### src/rtl/conv_sched.sv
// conv_sched: layer sequencer for the binary 3x3 conv engine.
// For each kernel of the selected layer it serially loads 9 weight bits from
// the registered weight ROM, starts the sliding window and then the engine,
// counts output strobes and waits for the engine done pulse. layer_done pulses
// after the last kernel when no error was seen.
//
// Ports:
//   clk, rst        clock, synchronous active-high reset
//   go, layer_sel   start request (IDLE only) and layer select sampled on go
//   wrom_addr       weight ROM address; wrom_rdata returns one cycle later
//   conv_weight_en  weight-load enable, conv_weight serial weight bit
//   conv_state      latched layer select presented to the engine
//   win_start       sliding-window run enable
//   conv_start      engine run enable
//   conv_ovalid     engine output strobe, conv_done engine completion pulse
//   kernel_idx      kernel currently processed
//   busy            run in progress
//   layer_done      1-cycle pulse on clean layer completion
//   err             sticky strobe-count mismatch / timeout flag
module conv_sched #(
    parameter int unsigned N_KER0    = 4,
    parameter int unsigned N_KER1    = 8,
    parameter int unsigned L1_BASE   = 36,
    parameter int unsigned WADDR_W   = 8,
    parameter int unsigned OUT0      = 676,
    parameter int unsigned OUT1      = 576,
    parameter int unsigned START_GAP = 2,
    parameter int unsigned TIMEOUT   = 1023
) (
    input  logic               clk,
    input  logic               rst,
    input  logic               go,
    input  logic               layer_sel,
    output logic [WADDR_W-1:0] wrom_addr,
    input  logic               wrom_rdata,
    output logic               conv_weight_en,
    output logic               conv_weight,
    output logic               conv_state,
    output logic               win_start,
    output logic               conv_start,
    input  logic               conv_ovalid,
    input  logic               conv_done,
    output logic [3:0]         kernel_idx,
    output logic               busy,
    output logic               layer_done,
    output logic               err
);

    typedef enum logic [2:0] {
        S_IDLE,
        S_WLOAD,
        S_ARM,
        S_RUN,
        S_NEXT,
        S_FIN
    } state_t;

    state_t      state_q, state_d;
    logic [3:0]  kidx_q,  kidx_d;
    logic [3:0]  cnt_q,   cnt_d;    // WLOAD cycle index c, ARM gap counter
    logic [9:0]  strb_q,  strb_d;   // ovalid strobes seen in RUN
    logic [9:0]  tmo_q,   tmo_d;    // RUN cycles elapsed
    logic        err_q,   err_d;
    logic        layer_q, layer_d;

    logic [9:0]         exp_out;
    logic [3:0]         last_k;
    logic [WADDR_W-1:0] base;

    always_comb begin
        exp_out = layer_q ? 10'(OUT1) : 10'(OUT0);
        last_k  = layer_q ? 4'(N_KER1 - 1) : 4'(N_KER0 - 1);
        base    = layer_q ? WADDR_W'(L1_BASE) : '0;
    end

    // State and datapath registers
    always_ff @(posedge clk) begin
        if (rst) begin
            state_q <= S_IDLE;
            kidx_q  <= '0;
            cnt_q   <= '0;
            strb_q  <= '0;
            tmo_q   <= '0;
            err_q   <= 1'b0;
            layer_q <= 1'b0;
        end else begin
            state_q <= state_d;
            kidx_q  <= kidx_d;
            cnt_q   <= cnt_d;
            strb_q  <= strb_d;
            tmo_q   <= tmo_d;
            err_q   <= err_d;
            layer_q <= layer_d;
        end
    end

    // Next-state logic
    always_comb begin
        state_d = state_q;
        kidx_d  = kidx_q;
        cnt_d   = cnt_q;
        strb_d  = strb_q;
        tmo_d   = tmo_q;
        err_d   = err_q;
        layer_d = layer_q;
        unique case (state_q)
            S_IDLE: begin
                if (go) begin
                    layer_d = layer_sel;
                    kidx_d  = '0;
                    cnt_d   = '0;
                    err_d   = 1'b0;
                    state_d = S_WLOAD;
                end
            end
            S_WLOAD: begin
                if (cnt_q == 4'd9) begin
                    cnt_d   = '0;
                    state_d = S_ARM;
                end else begin
                    cnt_d = cnt_q + 4'd1;
                end
            end
            S_ARM: begin
                if (cnt_q == 4'(START_GAP - 1)) begin
                    cnt_d   = '0;
                    strb_d  = '0;
                    tmo_d   = '0;
                    state_d = S_RUN;
                end else begin
                    cnt_d = cnt_q + 4'd1;
                end
            end
            S_RUN: begin
                // A strobe coincident with done is still counted.
                if (conv_ovalid) strb_d = strb_q + 10'd1;
                tmo_d = tmo_q + 10'd1;
                if (conv_done) begin
                    state_d = S_NEXT;
                end else if (tmo_q == 10'(TIMEOUT - 1)) begin
                    err_d   = 1'b1;
                    state_d = S_FIN;
                end
            end
            S_NEXT: begin
                if (strb_q != exp_out) err_d = 1'b1;
                if (kidx_q == last_k) begin
                    state_d = S_FIN;
                end else begin
                    kidx_d  = kidx_q + 4'd1;
                    cnt_d   = '0;
                    state_d = S_WLOAD;
                end
            end
            S_FIN: begin
                state_d = S_IDLE;
            end
            default: begin
                state_d = S_IDLE;
            end
        endcase
    end

    // Output logic
    always_comb begin
        wrom_addr      = '0;
        conv_weight_en = 1'b0;
        conv_weight    = 1'b0;
        win_start      = 1'b0;
        conv_start     = 1'b0;
        busy           = 1'b1;
        layer_done     = 1'b0;
        unique case (state_q)
            S_IDLE: busy = 1'b0;
            S_WLOAD: begin
                conv_weight_en = 1'b1;
                // ROM is registered: the bit for address issued at c arrives at c+1.
                if (cnt_q <= 4'd8)
                    wrom_addr = base + WADDR_W'(kidx_q) * WADDR_W'(9) + WADDR_W'(cnt_q);
                if (cnt_q != 4'd0) conv_weight = wrom_rdata;
            end
            S_ARM: win_start = 1'b1;
            S_RUN: begin
                win_start  = 1'b1;
                conv_start = 1'b1;
            end
            S_NEXT: ;
            S_FIN: begin
                busy       = 1'b0;
                layer_done = !err_q;
            end
            default: busy = 1'b0;
        endcase
    end

    assign conv_state = layer_q;
    assign kernel_idx = kidx_q;
    assign err        = err_q;

endmodule
### config.mk
export PLATFORM = ihp-sg13g2
export DESIGN_NAME = conv_sched
export DESIGN_NICKNAME = d
export VERILOG_FILES = /design/src/rtl/conv_sched.sv
export SDC_FILE = /design/constraint.sdc
export NUM_CORES = 1
export LEC_CHECK = 0
export BUFFER_PORTS_ARGS = -buffer_cell sg13g2_buf_2
export CAP_MARGIN = 20
export CORE_MARGIN = 25
export CORE_UTILIZATION = 60
export CTS_CLUSTER_DIAMETER = 100
export DETAILED_ROUTE_END_ITERATION = 8
export PLACE_DENSITY = 0.78
export SKIP_LAST_GASP = 1
export SLEW_MARGIN = 20
export SYNTH_ARGS = -nofsm -noshare
export SYNTH_HDL_FRONTEND = slang
export SYNTH_SLANG_ARGS = --single-unit
### constraint.sdc
create_clock -name clk -period 1.8 [get_ports clk]
set_input_delay 0.36 -clock clk [delete_from_list [all_inputs] [get_ports clk]]
set_output_delay 0.36 -clock clk [all_outputs]
set_load 0.05 [all_outputs]
* After elaboration in Yosys (flattened, before gate mapping)
Cells that the tools add are included.
** Storage, ports and cells
- Flip-flop bits (word level) :: 33
- Input bits :: 7
- Output and inout port bits :: 20
- Word-level logic and storage cells :: 85
** Cells by class
- $add $sub $neg :: 6
- Multiply operators :: 1
- Order comparisons :: 1
- Equal/unequal tests :: 19
- Mux-type cells :: 35
- Reduce and logical (&&, ||, !) cells :: 16
** Operators by type and width (count)
- 10-bit one-hot mux with 2 select lines :: 2
- 8-bit two-way mux :: 3
- 3-bit two-way mux :: 7
- 10-bit by 1-bit adder with 10-bit output (second input constant) :: 2
- 10-bit two-way mux :: 2
- 4-bit two-way mux :: 5
- 2-bit inequality test (second input constant) :: 8
- 4-bit one-hot mux with 4 select lines :: 1
- 3-bit one-hot mux with 5 select lines :: 1
- 1-bit two-way mux :: 11
- 10-bit == test (second input constant) :: 1
- 10-bit inequality test :: 1
- 3-bit AND reduction :: 3
- 4-bit by 1-bit adder with 4-bit output (second input constant) :: 2
- 6-bit by 8-bit adder with 8-bit output :: 1
- 8-bit by 4-bit adder with 8-bit output :: 1
- 4-bit by 4-bit multiplier with 8-bit output (second input constant) :: 1
- 4-bit one-hot mux with 2 select lines :: 1
- 4-bit nonzero test :: 2
- 3-bit by 2-bit == test with 1-bit output (second input constant) :: 2
- 3-bit == test (second input constant) :: 2
- 6-bit two-way mux :: 1
- 5-bit AND reduction :: 1
- 4-bit by 1-bit == test with 1-bit output (second input constant) :: 1
- other kinds (14) :: 16

* Depth between registers and ports, before layout
Gate-level depths: netlist of run 1.
- Depth after elaboration :: 5
- Mapped depth :: 10
- Gate-level depth less buffers :: 10

* Worst setup path after synthesis of run 1
OpenSTA, ideal clock, no wires.
- Path type :: flip-flop to output port
- From :: register state_q[0]
- To :: output port wrom_addr[5]
- Arrival :: 1.677 ns
- Data required time :: 1.440 ns
- Setup slack :: -0.237 ns
- Stages on the path, launching flop included :: 6
- Path buffers :: 1
- Cell sequence :: dfrbpq_1 buf_2 nand2b_1 nor2_1 nand2_1 nor3_1
** On the way
- Longest elaborated chain between the ends :: 2
** RTL lines
- start: declaration :: line 58 : state_t state_q, state_d;
- start signal: assignment :: line 87 : state_q <= state_d;
- 3-bit by 1-bit == test with 1-bit output :: line 173 : unique case (state_q)
- 8-bit two-way mux :: line 173
- end: declaration :: line 34 : output logic [WADDR_W-1:0] wrom_addr,
No other way between the ends.

* Final worst setup path of run 1
- From :: register kidx_q[0], in the netlist kernel_idx[0]
- To :: output port wrom_addr[7]
** On the way
- Longest elaborated chain between the ends :: 5
** RTL lines
- start: declaration :: line 59 : logic [3:0] kidx_q, kidx_d;
- start signal: assignment :: line 88 : kidx_q <= kidx_d;
- 4-bit by 4-bit multiplier with 8-bit output :: line 179 : wrom_addr = base + WADDR_W'(kidx_q) * WADDR_W'(9) + WADDR_W'(cnt_q);
- 6-bit by 8-bit adder with 8-bit output :: line 179
- 8-bit by 4-bit adder with 8-bit output :: line 179
- 8-bit two-way mux :: line 178 : if (cnt_q <= 4'd8)
- 8-bit two-way mux :: line 173
No other way between the ends.

==> metrics.md, run 1 <==
| Metric | Value |
|---|---|
| Status | `complete, but fails checks` |
| Failing checks | `negative setup slack` |
| CTS tree | `done` |
| DRC | `0` |
| PortBufs | `26` |
| Final nets | `408` |
| Area contributors post-synth | `dfrbpq_1, nor2_1, a21oi_1` |
| Die area | `around 18,000 um^2` |
| Gate power share | `32.9%` |
| Hold_buf cts | `0` |
| Kind of critical path | `reg -> out` |
| Gpl congestion | `~0.52` |
| Vias/cell | `5.85` |
| Total design power | `0.00222 W` |
| TritonCTS buffer count | `9` |
| Final Max Slew Viols | `0` |
| Worst-path clk slew | `roughly 0.040 ns` |
| Hold Path Depth | `2` |
| Top cell family by delay on the critical path | `simple AND/OR/NAND/NOR gates` |
| Initial antenna violation count | `0` |
| Clock root buffer | `buf_4` |
| DR WL Metal3 | `3480 um` |
| H-tree depth | `3` |
| Antenna cell count | `0` |
| Slew margin rel. | `88.4%` |
| WL Metal2 | `~4400 um` |
| TritonCTS sink count | `33` |
| Cell Area, Placed | `4770 um^2` |
| Worst Path Required | `1.44 ns` |
| R2r endpoint | `strb_q[9]` |
| Worst setup SP type | `flip-flop` |
| Crit path time final | `1.92 ns` |
| Tightest Pin Transition | `between 0.2 and 0.3 ns` |
| Share of post-route cells with drive strength above 1 | `15.5%` |
| Final instance area | `5170 um^2` |
| Sequential share of power | `50.3%` |
| Syn_area_per_cell | `13.7 um^2` |
| Worst setup EP type | `output pin` |
| Commonest non-fill, non-tap cell in the layout | `nor2_1` |
| Hpwl dp | `6340 um` |
| WL/cell | `20.7 um` |
| Clk buf depth | `2` |
| Yosys top cell area share | `38.2%` |
| Sw Share | `about a third` |
| Metal4 WL post-DR | `545 um` |
| IO Pins | `27` |
| Seq/Total Area, Yosys | `38.2%` |
| CP Buf/Inv Count | `3` |
| YS warnings | `1` |
| Pre-antenna DRT Iters | `4` |
| Main flop type after synthesis | `dfrbpq_1` |
| Post-synthesis cell area | `about 4200 um^2` |
| Core Footprint | `6630 um^2` |
| DRT Wirelength | `8410 um` |
| Number of global-route vias before repair | `2,317` |
| Routed Antenna Nets | `0` |
| Std cell rows | `21` |
| Max incr delay on CP | `about 0.21 ns` |
| R2r worst-path depth | `9` |
| Net Sw Power | `between 0.0007 and 0.0008 W` |
| Synthesis-to-layout area growth | `22.0%` |
| Skew final | `0.00555 ns` |
| Endpoint, Worst Hold | `tmo_q[8]` |
| Top Metal Used | `Metal4` |
| Final Util | `77.9%` |
| Synth area leader | `dfrbpq_1` |
| Remaining Overflow, GRT | `0` |
| Netlist cell types | `31` |
| Period Utilization, post-route | `107%` |
| Hold_sp | `rst` |
| Gate Count Post-Synth | `309` |
| HP Class | `in -> reg` |
| First-pass GRT wire length | `about 13,000 um` |
| Highest Clock Rate | `520 MHz` |
| Crit-path cells | `xor2_1 -> xnor2_1 -> buf_1 -> nor4_2 -> nor3_2 -> or3_1 -> buf_2 -> o21ai_1 -> and3_1 -> buf_8` |
| Clk pwr share | `between 15 and 20%` |
| Worst Path Arrival | `around 1.6 ns` |
| DR iter-0 viols | `187` |
| Most frequent cells in the layout | `nor2_1, a21oi_1, tiehi` |
| RSZ-0062 raised after global routing | `true` |
| Fin Setup TNS | `-0.391 ns` |
| Maxcap violations | `0` |
| Register-to-register setup slack | `0.18 ns` |
| Largest net degree at the start of global routing | `9` |
| Int Power | `0.00152 W` |
| Slowest CP cell | `dfrbpq_2` |
| Final setup fails | `4` |
| Synthesis-stage register bit count | `33` |
| GRT Overall Usage | `approximately 6.5%` |
| Die height | `134 um` |
| Vias post-DR | `2,374` |
| Hold Fails Final Rpt | `0` |
| Pwr Density | `430 nW/um^2` |
| Worst reg2reg startpoint | `cnt_q[0]` |
| Max-fanout violation count | `0` |
| Worst-Skew Late Latency | `0.23 ns` |
| Final worst slack | `-0.125 ns` |
| Initial core utilization | `a little under two thirds` |
| Worst-path fanout max | `4` |
| Peak VDD IR | `between 6000 and 7000 uV` |
| TAP cells | `0` |
| Die width | `134 um` |
| Leakage | `116 nW` |
-- power groups by stage --
stage	Sequential [W]	Clock (W)	Combinational (W)
after floorplan	0.00113	0	0.000503
after global placement	0.00112	0	0.000666
after detailed placement	0.00112	0	0.000672
after CTS	0.00111	0.000387	0.000711
after global routing	0.00112	0.000425	0.000803
final	0.00112	0.000375	0.000731
-- worst register-to-register path, stage delays in order, from the launching register on --
cell	delay, ns
dfrbpq_2	0.23
buf_1	0.15
buf_1	0.18
nand2b_1	0.10
or4_1	0.19
a21oi_1	0.20
nand4_1	0.21
nor2_1	0.10
xnor2_1	0.11
nor2_1	0.04
-- kinds of logic after synthesis --
group | share of synthesized area [%]
muxes | 1.29
xor gates and xnor gates | 8.92
AOI/OAI and AO/OA | 15.1
buffers and inverters | 5.57
DFF | 38.2
other | 0.171
and+or+nand+nor | 30.8
-- layer usage --
layer	vias to the layer above	GRT usage, %
Metal5	-	0
Metal2	1053	17.4
Metal4	0	0.155
Metal1	1233	-
Metal3	88	9.43
-- layout make-up --
type                       instances  area [um^2]
clock inverter                     7         38.1
sequential                        33         1630
clock buffer                       9          131
inverter                          16         92.5
timing repair buffer              65          617
fill                             301         1460
multi-input combinational        243         2420
tie                               33          240
-- cell usage after synthesis, types with 3 or more instances --
cell type	instances
a21o_1	4
a21oi_1	34
a22oi_1	3
and2_1	8
and3_1	3
and4_1	3
buf_1	9
buf_2	6
dfrbpq_1	33
inv_1	13
inv_2	3
mux2_1	3
nand2_1	24
nand2b_1	9
nand3_1	9
nand3b_1	7
nand4_1	8
nor2_1	53
nor3_1	9
nor4_1	5
o21ai_1	24
or2_1	3
xnor2_1	18
xor2_1	8
-- stage by stage --
step | std cells | hold WS [ns] | setup slack [ns]
after floorplan | 341 | 0.289 | 0.00656
after global placement | 377 | 0.309 | 0.0913
after detailed placement | 377 | 0.313 | 0.0437
after CTS | 404 | 0.287 | -0.104
after global routing | 406 | 0.275 | -0.274
final | 406 | 0.288 | -0.125
-- repair_timing --
item | CTS | global route
pin swaps | 6 | 7
hold endpoints to repair | 0 | 0
setup buffers | 13 | 3
endpoints found under the setup margin | 4 | 8
resized for setup | 16 | 12
cloned | 0 | 0
-- how the worst max path moves through the flow --
stage	end	slack (ns)	from	cells past startpoint
2_1_floorplan	wrom_addr[6]	0.007	kernel_idx[3]	7
3_5_place_dp	wrom_addr[6]	0.04	kernel_idx[0]	9
5_1_grt	wrom_addr[6]	-0.27	kernel_idx[0]	10
3_3_place_gp	wrom_addr[6]	0.09	kernel_idx[0]	9
6_report	wrom_addr[7]	-0.12	kernel_idx[0]	10
4_1_cts	wrom_addr[6]	-0.10	kernel_idx[0]	9
-- flip-flops by register name (all words and copies together) (netlist names) --
name        count
strb_q         10
conv_state      1
err             1
cnt_q           4
tmo_q          10
kernel_idx      4
state_q         3
Note: power is estimated with default switching activity, not from simulation.
==> inputs of run 2 (changes only) <==
ABC_AREA = 1   (was default)
CORE_UTILIZATION = 53   (was 60)
CTS_CLUSTER_DIAMETER = 60   (was 100)
PLACE_DENSITY = 0.74   (was 0.78)
clock period = 1.6 ns   (was 1.8 ns; I/O delays follow)
==> run 2 against run 1 <==
The flow still finishes with violations (negative setup slack). Combinational power rose by 41%. Setup slack got worse by 0.12 ns. Total power up 23%. Sequential share of layout area shrank 0.42 points. Core utilization fell by 4.3 points. Largest power group unchanged. Clock-buffer cell count did not move. Synthesized area shrank 7.6%.
==> metrics.md, run 2 <==
| Metric | Value |
|---|---|
| Period Utilization, post-route | `115%` |
| RSZ-0062 raised after global routing | `true (unchanged)` |
| Worst setup SP type | `flip-flop (unchanged)` |
| Synth area leader | `dfrbpq_1 (unchanged)` |
| Worst-path clk slew | `0.04 ns (about the same)` |
| Status | `complete, but fails checks (unchanged)` |
| Cell with the most instances after synthesis | `inv_1 (was nor2_1)` |
| Main flop type after synthesis | `dfrbpq_1 (unchanged)` |
| Worst reg2reg startpoint | `cnt_q[2] (was cnt_q[0])` |
| Peak VDD IR | `3140 uV (was 6110 uV)` |
| Sequential share of power | `46.5% (was 50.3%)` |
| Remaining Overflow, GRT | `0 (unchanged)` |
| Initial antenna violation count | `0 (unchanged)` |
| Highest Clock Rate | `543 MHz` |
| Kind of critical path | `reg -> out (unchanged)` |
| Worst Path Required | `1.28 ns (was 1.44 ns)` |
| Pre-antenna DRT Iters | `4 (unchanged)` |
| Worst Path Arrival | `1.52 ns (was 1.56 ns)` |
| DRT Wirelength | `7910 um (was 8410 um)` |
| CP Buf/Inv Count | `2 (was 3)` |
| Worst-path fanout max | `4 (unchanged)` |
| Commonest non-fill, non-tap cell in the layout | `inv_1 (was nor2_1)` |
| Antenna cell count | `0 (unchanged)` |
| Gpl congestion | `0.477 (was 0.516)` |
| Hold Path Depth | `3 (was 2)` |
| Largest registers | `strb_q: 10 flops, tmo_q: 10 flops (unchanged)` |
| Skew final | `0.00458 ns (was 0.00555 ns)` |
| Final worst slack | `-0.243 ns (was -0.125 ns)` |
| Leakage | `145 nW (was 116 nW)` |
| GR peak layer | `Metal2 (unchanged)` |
| Top cell family by delay on the critical path | `simple AND/OR/NAND/NOR gates (unchanged)` |
| Hpwl dp | `6120 um (was 6340 um)` |
| Gate Count Post-Synth | `311 (was 309)` |
| Max incr delay on CP | `0.20 ns (was 0.21 ns)` |
| Crit-path cells | `inv_2 -> nand3_1 -> nand3_1 -> nand2_2 -> nor2_2 -> a21oi_2 -> o21ai_1 -> nand2_1 -> nand3_1 -> nand3_1 -> nand2_1 -> nand2_1 -> nor2b_2 -> buf_8 (was xor2_1 -> xnor2_1 -> buf_1 -> nor4_2 -> nor3_2 -> or3_1 -> buf_2 -> o21ai_1 -> and3_1 -> buf_8)` |
| Synthesis-stage register bit count | `33 (unchanged)` |
| Std cell rows | `22 (was 21)` |
| Final nets | `441 (was 408)` |
| Vias post-DR | `2,279 (was 2,374)` |
| Gate power share | `37.7% (was 32.9%)` |
| First-pass GRT wire length | `12,300 um (was 13,200 um)` |
| Vias/cell | `5.19 (was 5.85)` |
| Crit path time final | `1.84 ns` |
| Slew margin rel. | `91.9% (was 88.4%)` |
| Final Max Slew Viols | `0 (unchanged)` |
| Largest net degree at the start of global routing | `9 (unchanged)` |
| Sw Share | `34.5% (was 31.7%)` |
| R2r worst-path depth | `15 (was 9)` |
| Placed cells | `410 (was 377)` |
| IO Pins | `27 (unchanged)` |
| Final setup fails | `5 (was 4)` |
| Share of post-route cells with drive strength above 1 | `20.5% (was 15.5%)` |
| Area contributors post-synth | `dfrbpq_1, nand2_1, nor2_1 (was dfrbpq_1, nor2_1, a21oi_1)` |
| Synthesis-to-layout area growth | `33.7% (was 22.0%)` |
| H-tree depth | `3 (unchanged)` |
| Max-fanout violation count | `0 (unchanged)` |
| Pwr Density | `524 nW/um^2 (was 430 nW/um^2)` |
| Hold Fails Final Rpt | `0 (unchanged)` |
| Critical Path Most Common Cell | `nand3_1` |
| Slowest CP cell | `dfrbpq_2 (unchanged)` |
| Net Sw Power | `0.000946 W (was 0.000705 W)` |
| R2r endpoint | `strb_q[9] (unchanged)` |
| Clk pwr share | `15.8% (was 16.9%)` |
| Tightest Pin Transition | `0.202 ns (was 0.292 ns)` |
| Min Hold Slack | `0.266 ns (was 0.288 ns)` |
| TritonCTS sink count | `33 (unchanged)` |
| Metal2 track demand over resource | `16.0% (was 17.4%)` |
| Initial core utilization | `55.1% (was 63.8%)` |
| Routed Antenna Nets | `0 (unchanged)` |
| Hold_sp | `layer_sel (was rst)` |
| Die width | `136 um (was 134 um)` |
| Endpoint, Worst Hold | `conv_state (was tmo_q[8])` |
| Metal3 usage | `8.51% (was 9.43%)` |
| Int Power | `0.00179 W (was 0.00152 W)` |
| Syn_area_per_cell | `12.6 um^2 (was 13.7 um^2)` |
| DRC | `0 (unchanged)` |
| Failing checks | `negative setup slack (unchanged)` |
| WL/cell | `18.0 um (was 20.7 um)` |
| DR iter-0 viols | `129 (was 187)` |
| Clock root buffer | `buf_4 (unchanged)` |
| Core Footprint | `7110 um^2 (was 6630 um^2)` |
| Die area | `18,500 um^2 (was 18,000 um^2)` |
| Number of global-route vias before repair | `2,174 (was 2,317)` |
| Seq/Total Area, Yosys | `41.3% (was 38.2%)` |
| Worst setup EP type | `output pin (unchanged)` |
| Top post-synthesis cells by count | `inv_1, nand2_1, nor2_1 (was nor2_1, a21oi_1, dfrbpq_1)` |
| YS warnings | `1 (unchanged)` |
| HP Class | `in -> reg (unchanged)` |
| Worst-Skew Late Latency | `0.22 ns (was 0.23 ns)` |
| Post-synthesis cell area | `3910 um^2 (was 4230 um^2)` |
| Most frequent cells in the layout | `inv_1, buf_1, nor2_1 (was nor2_1, a21oi_1, tiehi)` |
| Yosys top cell area share | `41.3% (was 38.2%)` |
| TAP cells | `0 (unchanged)` |
| TritonCTS buffer count | `9 (unchanged)` |
| GRT Overall Usage | `5.94% (was 6.52%)` |
| Clk buf depth | `2 (unchanged)` |
| Netlist cell types | `28 (was 31)` |
| GR Util Metal4 | `0.178% (was 0.155%)` |
| PortBufs | `26 (unchanged)` |
| CTS tree | `done (unchanged)` |
| Maxcap violations | `0 (unchanged)` |
| Register-to-register setup slack | `0.06 ns (was 0.18 ns)` |
| Final Non-Filler Cells | `439 (was 406)` |
| Die height | `136 um (was 134 um)` |
==> run 2: worst max path at each step <==
stage,startpoint,to,depth (start not counted)
global route,kernel_idx[1],wrom_addr[6],14
CTS,kernel_idx[1],wrom_addr[7],14
global placement,cnt_q[2],wrom_addr[7],14
finish,kernel_idx[1],wrom_addr[6],14
floorplan,kernel_idx[0],wrom_addr[7],14
detailed placement,kernel_idx[0],wrom_addr[7],15
==> run 2: logic make-up (layout without fill, tap and decap cells) <==
family,Yosys count,after routing,share of synthesized area [%]
simple gates,147,147,31.0
other cells,1,33,0.186
xor+xnor,8,8,2.97
compound gates,58,58,14.6
flops,33,33,41.3
buf+inv,64,160,9.93
==> run 2: layer usage <==
| metal | wire length, um | share of wire (%) | vias up |
|---|---|---|---|
| Metal2 | 4430 | 56 | 972 |
| Metal1 | - | - | 1254 |
| Metal3 | 3170 | 40 | 53 |
| Metal5 | 0 | 0 | - |
| Metal4 | 319 | 4.0 | 0 |
==> run 2: tightest hold or removal path: stages <==
cell,delay (ns)
buf_2,0.06
inv_1,0.03
a21oi_1,0.05
==> run 2: stage by stage <==
| step | total power [W] | utilization, % | cell area (um^2) | setup WS, ns | TNS [ns] |
|---|---|---|---|---|---|
| finish | 0.00274 | 73.6 | 5230 | -0.243 | -0.915 |
| global route | 0.00288 | 73.6 | 5230 | -0.413 | -1.98 |
| CTS | 0.00267 | 71.3 | 5070 | -0.242 | -1.01 |
| detailed placement | 0.00219 | 66.9 | 4760 | -0.0647 | -0.0845 |
| global placement | 0.00217 | 66.9 | 4760 | -0.0137 | -0.0137 |
| floorplan | 0.00190 | - | 4240 | -0.0586 | -0.155 |
==> run 2: power by group through the flow <==
| stage | clock, W | sequential, W | combinational, W |
|---|---|---|---|
| final | 0.000433 | 0.00127 | 0.00103 |
| after global routing | 0.000473 | 0.00128 | 0.00113 |
| after CTS | 0.000440 | 0.00127 | 0.000959 |
| after detailed placement | 0 | 0.00128 | 0.000907 |
| after global placement | 0 | 0.00128 | 0.000893 |
| after floorplan | 0 | 0.00132 | 0.000580 |
==> run 2: layout make-up <==
class | instances | area [um^2]
Clock buffer | 9 | 131
Multi-Input combinational cell | 213 | 2010
Fill cell | 352 | 1880
Timing Repair Buffer | 83 | 818
Clock inverter | 7 | 38.1
Tie cell | 33 | 240
Inverter | 61 | 361
Sequential cell | 33 | 1630
==> run 2: repair_timing <==
| action | 4_1_cts | 5_1_grt |
|---|---|---|
| resized for setup | 16 | 20 |
| pin swaps | 9 | 8 |
| endpoints found under the hold margin | 0 | 0 |
| endpoints found under the setup margin | 9 | 14 |
| setup buffers | 8 | 9 |
| hold buffers | 0 | 0 |
==> inputs of run 3 (changes only) <==
CTS_BUF_LIST = sg13g2_buf_8 sg13g2_buf_16   (was default)
==> run 3 against run 2 <==
The flow still finishes with violations (negative setup slack). Cell area increased by 1.8%. Setup slack improved by 0.029 ns. Core utilization increased by 1.3 points. Total power increased by 9.0%. Clock skew decreased by 0.0024 ns. Sequential cell count unchanged. Clock power increased by 56%. Cell count increased by 0.91%. Register-to-register slack improved by 0.04 ns. Via count increased by 3.9%. Combinational power about the same. Critical endpoint unchanged.
==> metrics.md, run 3 (same netlist as run 2, synthesis figures left out) <==
| Metric | Value |
|---|---|
| H-tree depth | `3 (unchanged)` |
| HP Class | `reg -> reg (was in -> reg)` |
| Final nets | `445 (was 441)` |
| Period Utilization, post-route | `113% (was 115%)` |
| Remaining Overflow, GRT | `0 (unchanged)` |
| GRT Overall Usage | `6.04% (was 5.94%)` |
| Vias/cell | `5.35 (was 5.19)` |
| Std cell rows | `22 (unchanged)` |
| Hpwl dp | `6120 um (unchanged)` |
| Worst setup SP type | `flip-flop (unchanged)` |
| Share of post-route cells with drive strength above 1 | `19.9% (was 20.5%)` |
| WL/cell | `18.5 um (was 18.0 um)` |
| Highest Clock Rate | `551 MHz (was 543 MHz)` |
| Commonest non-fill, non-tap cell in the layout | `inv_1 (unchanged)` |
| Failing checks | `negative setup slack (unchanged)` |
| Vias post-DR | `2,368 (was 2,279)` |
| Top cell family by delay on the critical path | `simple AND/OR/NAND/NOR gates (unchanged)` |
| Crit-path cells | `inv_2 -> nand3_1 -> nand2_1 -> nand2_2 -> nand2_2 -> nand2_2 -> a21oi_2 -> o21ai_1 -> nand2_1 -> nand3_1 -> nand3_1 -> nand2_1 -> nand2_1 -> nor2b_2 -> buf_8 (was inv_2 -> nand3_1 -> nand3_1 -> nand2_2 -> nor2_2 -> a21oi_2 -> o21ai_1 -> nand2_1 -> nand3_1 -> nand3_1 -> nand2_1 -> nand2_1 -> nor2b_2 -> buf_8)` |
| Final setup fails | `5 (unchanged)` |
| Synthesis-to-layout area growth | `36.1% (was 33.7%)` |
| TAP cells | `0 (unchanged)` |
| Pre-antenna DRT Iters | `4 (unchanged)` |
| Worst Path Arrival | `1.49 ns (was 1.52 ns)` |
| R2r worst-path depth | `15 (unchanged)` |
| Worst-path clk slew | `0.03 ns (was 0.04 ns)` |
| First-pass GRT wire length | `12,400 um (was 12,300 um)` |
| DRT Wirelength | `8190 um (was 7910 um)` |
| Final Util | `74.9% (was 73.6%)` |
| CTS tree | `done (unchanged)` |
| R2r endpoint | `strb_q[9] (unchanged)` |
| CP Buf/Inv Count | `2 (unchanged)` |
| Die width | `136 um (unchanged)` |
| Worst setup EP type | `output pin (unchanged)` |
| TritonCTS buffer count | `9 (unchanged)` |
| Worst reg2reg startpoint | `cnt_q[2] (unchanged)` |
| Status | `complete, but fails checks (unchanged)` |
| Critical Path Most Common Cell | `nand2_1 (was nand3_1)` |
| Worst-Skew Late Latency | `0.17 ns (was 0.22 ns)` |
| Fin Setup TNS | `-0.821 ns (was -0.915 ns)` |
| Max-fanout violation count | `0 (unchanged)` |
| Hold_buf cts | `0 (unchanged)` |
| Die area | `18,500 um^2 (unchanged)` |
| Final worst slack | `-0.214 ns (was -0.243 ns)` |
| Slowest CP cell | `dfrbpq_2 (unchanged)` |
| Number of global-route vias before repair | `2,207 (was 2,174)` |
| Hold Fails Final Rpt | `0 (unchanged)` |
| RSZ-0062 raised after global routing | `true (unchanged)` |
| Core Footprint | `7110 um^2 (unchanged)` |
| Peak VDD IR | `4110 uV (was 3140 uV)` |
| Routed Antenna Nets | `0 (unchanged)` |
| Final Max Slew Viols | `0 (unchanged)` |
| Initial core utilization | `55.1% (unchanged)` |
| Placed cells | `410 (unchanged)` |
| DR iter-0 viols | `170 (was 129)` |
| Tightest Pin Transition | `0.206 ns (was 0.202 ns)` |
| Clk buf depth | `2 (unchanged)` |
| Worst-path fanout max | `4 (unchanged)` |
| Die height | `136 um (unchanged)` |
| Pwr Density | `561 nW/um^2 (was 524 nW/um^2)` |
| Hold_sp | `strb_q[1] (was layer_sel)` |
| Largest registers | `strb_q: 10 flops, tmo_q: 10 flops (unchanged)` |
| Max incr delay on CP | `0.19 ns (was 0.20 ns)` |
| Final Non-Filler Cells | `443 (was 439)` |
| Crit path time final | `1.81 ns (was 1.84 ns)` |
| IO Pins | `27 (unchanged)` |
| Gpl congestion | `0.477 (unchanged)` |
| Min Hold Slack | `0.303 ns (was 0.266 ns)` |
| Initial antenna violation count | `0 (unchanged)` |
| PortBufs | `26 (unchanged)` |
| TritonCTS sink count | `33 (unchanged)` |
| Largest net degree at the start of global routing | `9 (unchanged)` |
| Clock root buffer | `buf_8 (was buf_4)` |
| Register-to-register setup slack | `0.10 ns (was 0.06 ns)` |
| Maxcap violations | `0 (unchanged)` |
| Hold Path Depth | `2 (was 3)` |
| Antenna cell count | `0 (unchanged)` |
| Endpoint, Worst Hold | `strb_q[1] (was conv_state)` |
| DRC | `0 (unchanged)` |
| Worst Path Required | `1.28 ns (about the same)` |
| Skew final | `0.00222 ns (was 0.00458 ns)` |
| Kind of critical path | `reg -> out (unchanged)` |
| Leakage | `144 nW (was 145 nW)` |
| Most frequent cells in the layout | `inv_1, buf_1, nor2_1 (unchanged)` |
| Slew margin rel. | `91.8% (was 91.9%)` |
[run 3: changes by cell type in the layout (fill, tap and decap cells not counted), sizes merged]
cell,previous run,this run
buf,92,96
[run 3: where the power goes]
part / switching, W / internal, W / total [W]
Sequential: 0.0000527 / 0.00123 / 0.00128
Clock: 0.000249 / 0.000425 / 0.000674
Combinational: 0.000689 / 0.000343 / 0.00103
[run 3: area by class of cell]
cell class / instances / area (um^2)
multi-input combinational: 213 / 2000
clock buffer: 9 / 212
tie: 33 / 240
timing repair buffer: 87 / 842
sequential: 33 / 1630
clock inverter: 7 / 38.1
inverter: 61 / 365
fill: 337 / 1780
[run 3: stage by stage]
| stage | worst slack, ns | total power [W] | instance area [um^2] |
|---|---|---|---|
| finish | -0.214 | 0.00299 | 5320 |
| floorplan | -0.0586 | 0.00190 | 4240 |
| detailed placement | -0.0647 | 0.00219 | 4760 |
| CTS | -0.181 | 0.00290 | 5150 |
| global placement | -0.0137 | 0.00217 | 4760 |
| global route | -0.374 | 0.00313 | 5320 |
[run 3: tightest hold or removal path, delay by kind of cell (launching register included)]
| family | cells | cell delay, ns |
|---|---|---|
| flip-flops | 1 | 0.19 |
| AO/OA/AOI/OAI | 1 | 0.05 |
| buffers and inverters | 1 | 0.04 |
[run 3: timing repair]
action / CTS / global route
gates cloned: 0 / 0
resized for setup: 16 / 18
pin swaps: 7 / 8
setup buffers: 6 / 13
setup endpoints to repair: 8 / 14
[run 3: worst max path at each step]
stage | start | endpoint | slack, ns | depth (start not counted)
final | kernel_idx[1] | wrom_addr[6] | -0.21 | 15
after floorplan | kernel_idx[0] | wrom_addr[7] | -0.06 | 14
after detailed placement | kernel_idx[0] | wrom_addr[7] | -0.06 | 15
after global placement | cnt_q[2] | wrom_addr[7] | -0.01 | 14
after CTS | kernel_idx[0] | wrom_addr[7] | -0.18 | 15
after global routing | kernel_idx[1] | wrom_addr[6] | -0.37 | 14
[run 3: layer usage]
layer / vias up / track usage [%] / wire [um] / share of wire [%]
Metal1: 1266 / - / - / -
Metal2: 1032 / 15.8 / 4480 / 55
Metal3: 70 / 9.04 / 3330 / 41
Metal4: 0 / 0.178 / 380 / 4.6
Metal5: - / 0 / 0 / 0
